==> config.mk <==
export PLATFORM = ihp-sg13g2
export DESIGN_NAME = dp_cu_param
export DESIGN_NICKNAME = d
export VERILOG_FILES = /design/src/rtl/dp_cu_pkg.sv /design/src/rtl/dp_alu.sv /design/src/rtl/dp_cu_param.sv
export SDC_FILE = /design/constraint.sdc
export NUM_CORES = 1
export LEC_CHECK = 0
export BUFFER_PORTS_ARGS = -buffer_cell sg13g2_buf_2
export CAP_MARGIN = 20
export CELL_PAD_IN_SITES_DETAIL_PLACEMENT = 2
export CELL_PAD_IN_SITES_GLOBAL_PLACEMENT = 2
export CORE_MARGIN = 25
export CORE_UTILIZATION = 34
export DETAILED_ROUTE_END_ITERATION = 16
export PLACE_DENSITY_LB_ADDON = 0.1
export REMOVE_ABC_BUFFERS = 1
export SKIP_CTS_REPAIR_TIMING = 1
export SLEW_MARGIN = 20
export SYNTH_ARGS = -nofsm -noshare
export SYNTH_HDL_FRONTEND = slang
export SYNTH_SLANG_ARGS = --single-unit
==> constraint.sdc <==
create_clock -name clk -period 1.4 [get_ports clk]
set_clock_uncertainty 0.05 [all_clocks]
set_input_delay 0.07 -clock clk [delete_from_list [all_inputs] [get_ports clk]]
set_output_delay 0.07 -clock clk [all_outputs]
set_load 0.005 [all_outputs]
==> src/rtl/dp_cu_pkg.sv <==
// Shared types for the parametrised datapath/control-unit pair: FSM states,
// opcodes, and the control word the CU hands to the DP each cycle.
package dp_cu_pkg;

  typedef enum logic [2:0] {
    S_IDLE  = 3'd0,
    S_LOAD1 = 3'd1,
    S_LOAD2 = 3'd2,
    S_EXEC  = 3'd3,
    S_OUT   = 3'd4,
    S_DONE  = 3'd5
  } state_t;

  localparam logic [2:0] OP_ADD = 3'b000;
  localparam logic [2:0] OP_SUB = 3'b001;
  localparam logic [2:0] OP_AND = 3'b010;
  localparam logic [2:0] OP_OR  = 3'b011;
  localparam logic [2:0] OP_XOR = 3'b100;
  localparam logic [2:0] OP_SHL = 3'b101;
  localparam logic [2:0] OP_SHR = 3'b110;
  localparam logic [2:0] OP_ACC = 3'b111;

  typedef enum logic [1:0] {
    SRC_A   = 2'd0,
    SRC_B   = 2'd1,
    SRC_ALU = 2'd2
  } wr_src_t;

  typedef struct packed {
    logic       lat_en;
    logic       wr_en;
    logic [1:0] wr_addr;
    wr_src_t    wr_src;
    logic [1:0] rd_a;
    logic [1:0] rd_b;
    logic [2:0] alu_op;
    logic       flag_en;
    logic       out_ld;
  } ctrl_t;

endpackage

==> src/rtl/dp_alu.sv <==
// Combinational ALU: arithmetic modulo 2^WIDTH, carry is bit WIDTH of the
// add/accumulate or the borrow of a subtract.
module dp_alu
  import dp_cu_pkg::*;
#(
  parameter int WIDTH = 4
) (
  input  logic [WIDTH-1:0] a,
  input  logic [WIDTH-1:0] b,
  input  logic [WIDTH-1:0] acc,
  input  logic [2:0]       op,
  output logic [WIDTH-1:0] y,
  output logic             cy
);

  localparam int SHW = $clog2(WIDTH);
  localparam logic [WIDTH:0] WLIM = (WIDTH+1)'(WIDTH);

  logic [WIDTH:0] sum;
  logic [WIDTH:0] diff;
  logic [WIDTH:0] acc_sum;
  logic           shift_oob;

  assign sum       = {1'b0, a} + {1'b0, b};
  assign diff      = {1'b0, a} - {1'b0, b};
  assign acc_sum   = {1'b0, acc} + {1'b0, a};
  // Shift amounts of WIDTH or more flush the operand entirely.
  assign shift_oob = ({1'b0, b} >= WLIM);

  always_comb begin
    y  = '0;
    cy = 1'b0;
    case (op)
      OP_ADD: {cy, y} = sum;
      OP_SUB: {cy, y} = diff;
      OP_AND: y = a & b;
      OP_OR:  y = a | b;
      OP_XOR: y = a ^ b;
      OP_SHL: y = shift_oob ? '0 : (a << b[SHW-1:0]);
      OP_SHR: y = shift_oob ? '0 : (a >> b[SHW-1:0]);
      OP_ACC: {cy, y} = acc_sum;
      default: ;
    endcase
  end

endmodule

==> src/rtl/dp_cu_param.sv <==
// FSM-sequenced datapath: latch operands on go, load R1/R2, run one ALU op
// into R3, then present R3 and its flags with a one-cycle done pulse.
module dp_cu_param
  import dp_cu_pkg::*;
#(
  parameter int WIDTH = 4
) (
  input  logic             clk,
  input  logic             rst_n,
  input  logic             go,
  input  logic [2:0]       op,
  input  logic [WIDTH-1:0] in1,
  input  logic [WIDTH-1:0] in2,
  output logic [2:0]       cs,
  output logic             busy,
  output logic             done,
  output logic [WIDTH-1:0] out,
  output logic             carry,
  output logic             zero
);

  state_t           state;
  ctrl_t            ctrl;
  logic [2:0]       op_q;
  logic [WIDTH-1:0] a_q, b_q;
  logic [WIDTH-1:0] r1, r2, r3;
  logic [WIDTH-1:0] rd_a_val, rd_b_val, wr_data, alu_y;
  logic             alu_cy, carry_q, zero_q;

  always_ff @(posedge clk or negedge rst_n) begin
    if (!rst_n) begin
      state <= S_IDLE;
      busy  <= 1'b0;
      done  <= 1'b0;
    end else begin
      case (state)
        S_IDLE: if (go) begin
          state <= S_LOAD1;
          busy  <= 1'b1;
        end
        S_LOAD1: state <= S_LOAD2;
        S_LOAD2: state <= S_EXEC;
        S_EXEC:  state <= S_OUT;
        S_OUT: begin
          state <= S_DONE;
          done  <= 1'b1;
        end
        default: begin
          state <= S_IDLE;
          busy  <= 1'b0;
          done  <= 1'b0;
        end
      endcase
    end
  end

  assign cs = state;

  always_comb begin
    ctrl        = '0;
    ctrl.alu_op = op_q;
    case (state)
      S_IDLE:  ctrl.lat_en = 1'b1;
      S_LOAD1: begin
        ctrl.wr_en   = 1'b1;
        ctrl.wr_addr = 2'd1;
        ctrl.wr_src  = SRC_A;
      end
      S_LOAD2: begin
        ctrl.wr_en   = 1'b1;
        ctrl.wr_addr = 2'd2;
        ctrl.wr_src  = SRC_B;
      end
      S_EXEC: begin
        ctrl.wr_en   = 1'b1;
        ctrl.wr_addr = 2'd3;
        ctrl.wr_src  = SRC_ALU;
        ctrl.rd_a    = 2'd1;
        ctrl.rd_b    = 2'd2;
        ctrl.flag_en = 1'b1;
      end
      S_OUT:   ctrl.out_ld = 1'b1;
      default: ;
    endcase
  end

  // R0 has no storage; address 0 reads as zero on both ports.
  always_comb begin
    case (ctrl.rd_a)
      2'd1:    rd_a_val = r1;
      2'd2:    rd_a_val = r2;
      2'd3:    rd_a_val = r3;
      default: rd_a_val = '0;
    endcase
    case (ctrl.rd_b)
      2'd1:    rd_b_val = r1;
      2'd2:    rd_b_val = r2;
      2'd3:    rd_b_val = r3;
      default: rd_b_val = '0;
    endcase
  end

  always_comb begin
    case (ctrl.wr_src)
      SRC_A:   wr_data = a_q;
      SRC_B:   wr_data = b_q;
      SRC_ALU: wr_data = alu_y;
      default: wr_data = '0;
    endcase
  end

  dp_alu #(.WIDTH(WIDTH)) u_alu (
    .a   (rd_a_val),
    .b   (rd_b_val),
    .acc (r3),
    .op  (ctrl.alu_op),
    .y   (alu_y),
    .cy  (alu_cy)
  );

  // R3 is only cleared by reset, which is what lets ACC accumulate.
  always_ff @(posedge clk or negedge rst_n) begin
    if (!rst_n) begin
      op_q    <= '0;
      a_q     <= '0;
      b_q     <= '0;
      r1      <= '0;
      r2      <= '0;
      r3      <= '0;
      carry_q <= 1'b0;
      zero_q  <= 1'b0;
      out     <= '0;
      carry   <= 1'b0;
      zero    <= 1'b0;
    end else begin
      if (ctrl.lat_en && go) begin
        op_q <= op;
        a_q  <= in1;
        b_q  <= in2;
      end
      if (ctrl.wr_en) begin
        case (ctrl.wr_addr)
          2'd1:    r1 <= wr_data;
          2'd2:    r2 <= wr_data;
          2'd3:    r3 <= wr_data;
          default: ;
        endcase
      end
      if (ctrl.flag_en) begin
        carry_q <= alu_cy;
        zero_q  <= (alu_y == '0);
      end
      if (ctrl.out_ld) begin
        out   <= r3;
        carry <= carry_q;
        zero  <= zero_q;
      end
    end
  end

endmodule

==> run summary, run 1 <==
• **result of the run** finished, violations left
• **violated checks** setup timing
• **Setup Crit Path Kind** register to register
• **worst setup slack after layout** -32.4 ps
• **endpoints failing setup** 1
• **Finished Layout Cells** 353
• **worst path arrival time** 1490 ps
• **final global-route overflow total** 0
• **proportion of synthesized chip area in sequential cells** 0.433
• **number of global-route vias before repair** 2170
• **cells after synthesis** 252
• **endpoint class of the critical path** register
• **RR Startpoint** r1[0]
• **area share of the leading cell type in the synthesized netlist** 0.433
• **clk buf depth** 2
• **number of well taps** 0
• **most instantiated library cell after synthesis** dfrbpq_1
• **area occupied by registers** 1780 um^2
• **clock-pin transition on the worst setup and hold timing paths** 40 ps
• **Antenna Violating Nets Remaining** 0
• **TritonCTS clock tree** built
• **sequential group share of total power** 0.444
• **number of max-fanout violations in the final report** 0
• **utilization after layout** 0.454
• **mean instance size in the synthesized netlist** 16.2 um^2
• **minimum clock period** 1430 ps
• **Final GP Congestion** 0.451
• **die extent in x** 159 um
• **top cell type by total area after synthesis** dfrbpq_1
• **initial core utilization** 0.353
• **number of detailed-route iterations in the first pass** 4
• **H-Tree Level Count** 3
• **xor/xnor share of the synthesized area** 0.0392
• **number of nets in the layout** 365
• **number of cell rows** 28
• **routing usage on Metal3** 0.0779
• **VDD IR-drop max** 5340 uV
• **portion of netlist area occupied by mux cells** 0.116
• **pin count of the biggest net entering global routing** 9
• **unrepaired setup endpoints after global routing** yes
• **total die area** 25400 um^2
• **Routed WL** 9700 um
• **buffer cell driving the clock tree root** buf_4
• **Vert. Die Dim** 159 um
• **largest cells by area after synthesis** dfrbpq_1, mux2_1, nand2_1
• **share of power burned in the clock network** 0.091
• **# port buffers** 24
• **largest family of logic cells by synthesized area** simple AND/OR/NAND/NOR gates
• **synthesized area** 4070 um^2
• **required time of the critical path** 1460 ps
• **synthesized flop and latch total** 36
• **number of failing hold endpoints at the final stage** 0
• **final max-slew violation count** 0
• **share of power burned in combinational logic** 0.465
• **initial antenna violation count** 0
• **Syn. warnings** 1
• **global routing usage on Metal4** 0
• **Commonest cells post-synth** dfrbpq_1, nand2_1, mux2_1
• **worst reg2reg path depth** 8
• **ratio of final minimum period to clock period** 1.02
• **power density over cell area** 1030 nW/um^2
• **Filler Cell Count** 762
• **Primary FF master, synth** dfrbpq_1
• **layout-stage area growth over the synthesis result** 28.5%
• **DRC violations left** 0
• **DRC violation total after the first TritonRoute iteration** 90
• **worst skew pair latency** 230 ps
• **Std-Cell Core Area** 11500 um^2
• **reg-to-reg endpoint** zero_q
• **Max Freq** 698 MHz
• **fraction of the mapped netlist area in compound gates** 0.142
• **Power Total** 5.41 mW
• **fraction of layout cells with a size suffix above 1** 0.235
• **post-placement worst setup slack** -15.6 ps
• **Most Used Layer, Global Route** Metal2
• **number of antenna repair diodes** 0
• **Via Count** 2072
• **Yosys cell types** 32
• **share of synthesized cell area in and, or, nand and nor gates** 0.215
• **overall track demand over capacity in global routing** 0.0507
• **critical-path maximum fanout** 6
• **reported net switching power** 1.77 mW
• **drt via density** 5.87
• **I/O pin count** 25
• **Fin Setup TNS** -32.4 ps
• **wire length of the first global-routing pass** 14700 um
• **switching share of power** 0.328
• **worst min-delay path category** input port to async pin
• **sink count of the clock tree** 36
• **placed instance area** 4600 um^2
• **area taken by multi-input logic gates** 2160 um^2
• **post-route design area** 5230 um^2
• **Critical path origin** r1[0]
• **internal power summed over all cells** 3.63 mW
• **final worst hold slack** 27.8 ps
• **category of the worst setup path launch point** register
• **fraction of Metal2 tracks used by global routing** 0.131
• **static power due to leakage** 417 nW
• **setup slack of the worst register-to-register path** -30 ps
• **post-detail-place hpwl** 7400 um
• **cts bufs inserted** 9
• **# Max-Cap Violations** 0
• **transition time of the tightest slew-check pin** 267 ps
• **relative max-transition margin** 0.894
• **placed insts** 310
• **post-detailed-route wirelength per cell** 27.5 um
routing by layer:
metal   up-vias  wire [um]
Metal2      957       5670
Metal4        0         43
Metal1     1102          -
Metal3       13       3990
Metal5        -          0
final cells by class:
class,instances,area share
clock inverters,4,0.00416
flip-flops and latches,36,0.340
repair buffers,107,0.209
inverters,8,0.00832
clock buffers,9,0.0250
multi-input cells,189,0.413
worst max-delay path, cell delays in order (launching register included):
cell and delay (ps):
dfrbpq_2 210, buf_8 80, nor2b_1 40, o21ai_1 210
a21oi_1 150, nand3b_1 120, a221oi_1 190, and3_1 170
a21o_1 100
cells by family (layout without fill, tap and decap cells):
group | count (synthesis) | in the layout
buffers and inverters | 27 | 128
multiplexers | 26 | 26
XOR/XNOR | 11 | 11
flip-flops | 36 | 36
AND/OR/NAND/NOR | 95 | 95
AO/OA/AOI/OAI | 57 | 57
flip-flops by register name, indices dropped and copies added (netlist names), 3 cells and up:
name	count
a_q	4
b_q	4
out	4
r1	4
r2	4
r3	4
cs	3
op_q	3
how the worst max path moves through the flow:
stage / end / slack (ps) / depth (start not counted)
6_report: zero_q / -30 / 8
5_1_grt: zero_q / -140 / 8
4_1_cts: zero_q / -30 / 9
3_5_place_dp: zero_q / -20 / 9
3_3_place_gp: r3[3] / -20 / 9
2_1_floorplan: zero_q / -340 / 7
power groups by stage:
stage	clock network [mW]	registers [mW]	logic (mW)
CTS	0.505	2.38	2.24
floorplan	0	2.42	1.21
global placement	0	2.39	2.19
global route	0.558	2.46	2.80
detailed placement	0	2.39	2.23
finish	0.494	2.40	2.51
cells in the final DEF (no fill, tap or decap), types with 3 or more instances in the layout:
cell	netlist	final
nor2b_1	5	5
dfrbpq_1	36	27
nand3b_1	6	6
dfrbpq_2	0	9
dlygate4sd3_1	0	12
nand3_1	4	4
nand2b_1	11	10
a21oi_2	0	10
and3_2	3	3
buf_2	7	33
nand2_1	32	31
mux2_1	26	26
nor3_1	6	6
a21oi_1	19	9
nor2_1	10	9
buf_1	9	53
buf_4	2	11
inv_1	8	12
xnor2_1	6	6
buf_8	1	6
o21ai_1	24	24
nor2_2	2	3
a221oi_1	6	6
a21o_1	7	7
and2_1	3	3
xor2_1	5	5
Power figures use the tool's default switching activity.
==> run 2, diff against run 1 <==
==> constraint.sdc (replaced) <==
create_clock -name clk -period 1.4 [get_ports clk]
set_clock_uncertainty 0.05 [all_clocks]
set_input_delay 0.21 -clock clk [delete_from_list [all_inputs] [get_ports clk]]
set_output_delay 0.21 -clock clk [all_outputs]
set_load 0.005 [all_outputs]
==> run 2 against run 1 <==
Against the previous run:
- critical path depth fell by 1
- highest routed layer unchanged
- global-route usage barely moved
- register-to-register slack got worse by 30 ps
- critical path type unchanged
- the run still ends with setup timing unresolved
==> run summary, run 2 (synthesis results as in run 1) <==
• **wire length of the first global-routing pass** 14700 um, about the same
• **DRC violations left** 0, unchanged
• **minimum clock period** 1460 ps, +29.0 ps
• **VDD IR-drop max** 13500 uV, +150%
• **DRC violation total after the first TritonRoute iteration** 113, +26%
• **Max Freq** 684 MHz, -2.0%
• **number of cell rows** 28, unchanged
• **number of detailed-route iterations in the first pass** 4, unchanged
• **drt via density** 5.94, +1.2%
• **result of the run** finished, violations left
• **startpoint of the lowest-slack hold path** op[1]
• **Filler Cell Count** 787, +3.3%
• **category of the worst setup path launch point** register
• **violated checks** setup timing
• **clk buf depth** 2, unchanged
• **worst skew pair latency** 230 ps, about the same
• **buffer cell driving the clock tree root** buf_4
• **clock-pin transition on the worst setup and hold timing paths** 40 ps, about the same
• **# port buffers** 24, unchanged
• **overall track demand over capacity in global routing** 0.0509, +0.000191
• **endpoints failing setup** 1, unchanged
• **Power Total** 5.32 mW, -1.6%
• **post-detail-place hpwl** 7270 um, -1.8%
• **Final GP Congestion** 0.459, +1.8%
• **RR Startpoint** r2[0]
• **die extent in x** 159 um, unchanged
• **final worst hold slack** 120 ps, +92.2 ps
• **Antenna Violating Nets Remaining** 0, unchanged
• **ratio of final minimum period to clock period** 1.04, +0.0207
• **power density over cell area** 1070 nW/um^2, +3.7%
• **Finished Layout Cells** 336, -4.8%
• **leading cell type in the layout, fill and taps excluded** buf_1
• **critical-path maximum fanout** 7, +1
• **TritonCTS clock tree** built
• **number of global-route vias before repair** 2174, +0.18%
• **static power due to leakage** 427 nW, +2.3%
• **# Max-Cap Violations** 0, unchanged
• **worst min-delay path category** input port to register
• **Critical path origin** r2[0]
• **final max-slew violation count** 0, unchanged
• **placed insts** 311, +0.32%
• **Std-Cell Core Area** 11500 um^2, unchanged
• **initial core utilization** 0.353, unchanged
• **Vert. Die Dim** 159 um, unchanged
• **worst path arrival time** 1520 ps, +30 ps
• **total die area** 25400 um^2, unchanged
• **initial antenna violation count** 0, unchanged
• **Setup Crit Path Kind** register to register
• **number of nets in the layout** 348, -4.7%
• **Routed WL** 9320 um, -3.9%
• **cts bufs inserted** 9, unchanged
• **worst setup slack after layout** -61.4 ps, -29.0 ps
• **unrepaired setup endpoints after global routing** yes
• **post-placement worst setup slack** -7.90 ps, +7.72 ps
• **layout-stage area growth over the synthesis result** 22.0%
• **endpoint class of the critical path** register
• **I/O pin count** 25, unchanged
• **number of well taps** 0, unchanged
• **number of antenna repair diodes** 0, unchanged
• **transition time of the tightest slew-check pin** 276 ps, +9.54 ps
• **pin count of the biggest net entering global routing** 9, unchanged
• **number of failing hold endpoints at the final stage** 0, unchanged
• **fraction of layout cells with a size suffix above 1** 0.226, -0.00894
• **required time of the critical path** 1460 ps, about the same
• **H-Tree Level Count** 3, unchanged
• **relative max-transition margin** 0.890, -0.00380
• **number of max-fanout violations in the final report** 0, unchanged
• **Via Count** 1996, -3.7%
• **post-detailed-route wirelength per cell** 27.7 um, +0.91%
• **commonest cells after routing, fill and taps aside** buf_1, nand2_1, buf_2
• **final global-route overflow total** 0, unchanged
• **sink count of the clock tree** 36, unchanged
## run 2: changes by cell type in the layout (fill, tap and decap cells not counted), sizes merged
cell,change
dlygate4sd3,-12
buf,-5
## run 2: final cells by class
cell class	count	area, um^2	area share
clock buffer	9	131	0.0263
clock inverter	4	21.8	0.00438
inverter	8	43.5	0.00877
multi-input combinational	189	2140	0.432
sequential	36	1780	0.358
timing repair buffer	90	849	0.171
## run 2: layer usage
metal / routed length, um / vias up / GRT usage
Metal1: - / 1071 / -
Metal3: 4000 / 10 / 0.0795
Metal2: 5260 / 915 / 0.129
Metal4: 57 / 0 / 0.000525
Metal5: 0 / - / 0
## run 2: final timing paths
| path | endpoint | slack [ps] | cells past startpoint |
|---|---|---|---|
| worst max-delay path | zero_q | -60 | 7 |
| worst min-delay path | op_q[1] | 120 | 2 |
| worst max register to register | zero_q | -60 | 7 |
| worst min register to register | r1[1] | 240 | 2 |
| max in group asynchronous | r2[3] | 820 | 2 |
| min in group asynchronous | cs[2] | 170 | 1 |
## run 2: worst max-delay path, stage by stage (launching register included)
cell and delay (ps):
dfrbpq_2 220, nor2b_2 100, o21ai_1 200, a21oi_1 140, nand3b_1 150, a221oi_1 210
and3_1 170, a21o_1 100
## run 2: report_power, final
group,internal (mW),switching [mW]
clock,0.244,0.256
sequential,2.07,0.311
combinational,1.26,1.17
total,3.58,1.74
## run 2: through the flow
step           area [um^2]  setup TNS, ps  utilization
4_1_cts               4770          -35.6        0.414
6_report              4970          -61.4        0.431
3_5_place_dp          4620          -7.90        0.401
2_1_floorplan         3890          -1040            -
5_1_grt               4970           -250        0.431
3_3_place_gp          4620          -1.18        0.401
==> run 3, diff against run 2 <==
--- a/config.mk
+++ b/config.mk
@@ -10,9 +10,9 @@
 export CELL_PAD_IN_SITES_DETAIL_PLACEMENT = 2
 export CELL_PAD_IN_SITES_GLOBAL_PLACEMENT = 2
 export CORE_MARGIN = 25
-export CORE_UTILIZATION = 34
+export CORE_UTILIZATION = 35
 export DETAILED_ROUTE_END_ITERATION = 16
-export PLACE_DENSITY_LB_ADDON = 0.1
+export PLACE_DENSITY = 0.79
 export REMOVE_ABC_BUFFERS = 1
 export SKIP_CTS_REPAIR_TIMING = 1
 export SLEW_MARGIN = 20
==> run 3 against run 2 <==
Against the previous run:
- the flow still finishes with violations (setup timing)
- sequential share of layout area rose by 1.1 points
- routed wire length rose by 3.4%
- clock power fell by 3%
- clock-buffer cell count did not move
- critical endpoint is now r3[1]
- largest cell class unchanged
- highest routed layer unchanged
==> run summary, run 3 (synthesis results as in run 1) <==
• **minimum clock period** 1420 ps, -46.1 ps
• **worst path arrival time** 1460 ps, -60 ps
• **result of the run** finished, violations left
• **Via Count** 2026, +1.5%
• **count of buffer and inverter cells on the critical path** 4, +4
• **static power due to leakage** 424 nW, -0.63%
• **highest-delay cell along the critical path** dfrbpq_1
• **worst min-delay path category** input port to register
• **Filler Cell Count** 765, -2.8%
• **H-Tree Level Count** 3, unchanged
• **wire length of the first global-routing pass** 15100 um, +2.4%
• **# Max-Cap Violations** 0, unchanged
• **placed insts** 312, +0.32%
• **cts bufs inserted** 9, unchanged
• **DRC violations left** 0, unchanged
• **worst setup slack after layout** -15.2 ps, +46.1 ps
• **post-detail-place hpwl** 7460 um, +2.7%
• **reg-to-reg endpoint** r3[1]
• **worst skew pair latency** 220 ps, about the same
• **utilization after layout** 0.424, -0.00701
• **leading cell type in the layout, fill and taps excluded** buf_1
• **Final GP Congestion** 0.480, +4.6%
• **# port buffers** 24, unchanged
• **power density over cell area** 1080 nW/um^2, +0.56%
• **Routed WL** 9640 um, +3.4%
• **cell seen most often among critical-path stages** buf_1
• **number of failing hold endpoints at the final stage** 0, unchanged
• **Antenna Violating Nets Remaining** 0, unchanged
• **DRC violation total after the first TritonRoute iteration** 112, -0.88%
• **initial core utilization** 0.359, +0.00633
• **RR Startpoint** r1[0]
• **Max Freq** 707 MHz, +3.3%
• **relative max-transition margin** 0.885, -0.00430
• **Vert. Die Dim** 158 um, -0.99%
• **Hold Path Stages** 2, unchanged
• **VDD IR-drop max** 12200 uV, -9.6%
• **number of detailed-route iterations in the first pass** 4, unchanged
• **initial antenna violation count** 0, unchanged
• **I/O pin count** 25, unchanged
• **number of well taps** 0, unchanged
• **clock-pin transition on the worst setup and hold timing paths** 40 ps, about the same
• **CP cell instances** buf_8, buf_2, nand2_1, xnor2_1, nor2_1, xor2_1, a221oi_1, buf_1, buf_1, o21ai_1
• **setup slack of the worst register-to-register path** -20 ps, +50 ps
• **Fin Setup TNS** -15.2 ps, +46.1 ps
• **layout-stage area growth over the synthesis result** 17.9%
• **placed instance area** 4560 um^2, -1.3%
• **terminating pin of the worst hold path** b_q[3]
• **TritonCTS clock tree** built
• **final max-slew violation count** 0, unchanged
• **worst reg2reg path depth** 10, +3
• **ratio of final minimum period to clock period** 1.01, -0.0330
• **final worst hold slack** 129 ps, +8.66 ps
• **commonest cells after routing, fill and taps aside** buf_1, dfrbpq_1, buf_2
• **number of nets in the layout** 341, -2.0%
• **delay contributed by the slowest stage of the critical path** 220 ps, about the same
• **die extent in x** 158 um, -0.99%
• **endpoints failing setup** 1, unchanged
• **number of global-route vias before repair** 2229, +2.5%
• **total die area** 24900 um^2, -2.0%
• **number of max-fanout violations in the final report** 0, unchanged
• **pin count of the biggest net entering global routing** 9, unchanged
• **number of cell rows** 28, unchanged
• **Setup Crit Path Kind** register to register
• **Top delay family on crit path** buffers and inverters
• **overall track demand over capacity in global routing** 0.0543, +0.00340
• **sink count of the clock tree** 36, unchanged
• **startpoint of the lowest-slack hold path** in2[3]
• **post-route design area** 4800 um^2, -3.4%
• **unrepaired setup endpoints after global routing** yes
• **Finished Layout Cells** 329, -2.1%
• **critical-path maximum fanout** 8, +1
• **transition time of the tightest slew-check pin** 287 ps, +10.8 ps
• **Std-Cell Core Area** 11300 um^2, -1.8%
• **fraction of layout cells with a size suffix above 1** 0.198, -0.0286
• **drt via density** 6.16, +3.7%
• **category of the worst setup path launch point** register
• **buffer cell driving the clock tree root** buf_4
• **violated checks** setup timing
• **final global-route overflow total** 0, unchanged
• **endpoint class of the critical path** register
• **number of antenna repair diodes** 0, unchanged
• **total number of cells along the worst setup path** 10, +3
• **post-detailed-route wirelength per cell** 29.3 um, +5.6%
• **required time of the critical path** 1450 ps, about the same
• **Critical path origin** r1[0]
• **clk buf depth** 2, unchanged
## run 3: cell count changes in the layout (fill, tap and decap cells not counted), moves of 2 or more
cell      change
dfrbpq_1      +4
buf_2         +2
buf_8         -2
dfrbpq_2      -4
a21oi_2       -2
a21oi_1       +2
buf_1         -5
## run 3: cell type report
class / instances / area [um^2] / share of cell area
clock buffers: 9 / 131 / 0.0272
clock inverters: 4 / 21.8 / 0.00454
inverters: 8 / 43.5 / 0.00907
multi-input cells: 189 / 2110 / 0.440
flip-flops and latches: 36 / 1770 / 0.369
repair buffers: 83 / 724 / 0.151
## run 3: worst max-delay path by stage
stage | slack [ps] | endpoint
floorplan | -340 | zero_q
global placement | -10 | r3[3]
detailed placement | -40 | zero_q
CTS | -90 | r3[0]
global route | -140 | zero_q
finish | -20 | r3[1]
## run 3: routing by layer
| metal | GRT usage | up-vias | wire length, um |
|---|---|---|---|
| Metal4 | 0 | 0 | 87 |
| Metal3 | 0.0835 | 19 | 4050 |
| Metal2 | 0.140 | 952 | 5500 |
| Metal5 | 0 | - | 0 |
| Metal1 | - | 1055 | - |
## run 3: per-stage QoR
step | worst slack [ps] | total power, mW
after floorplan | -336 | 3.63
after global placement | -10.5 | 4.47
after detailed placement | -42.6 | 4.58
after CTS | -92.0 | 5.10
after global routing | -145 | 5.54
final | -15.2 | 5.17
## run 3: power by group
| part | internal [mW] | switching [mW] | total [mW] |
|---|---|---|---|
| clock | 0.244 | 0.243 | 0.488 |
| combinational | 1.14 | 1.19 | 2.33 |
| sequential | 2.06 | 0.293 | 2.36 |
| total | 3.45 | 1.72 | 5.17 |
## run 3: worst register-to-register path, stage delays in order, from the launching register on
cell and delay, ps:
dfrbpq_1 220, buf_8 100, buf_2 90, nand2_1 60
xnor2_1 100, nor2_1 80, xor2_1 100, a221oi_1 220
buf_1 120, buf_1 80, o21ai_1 70
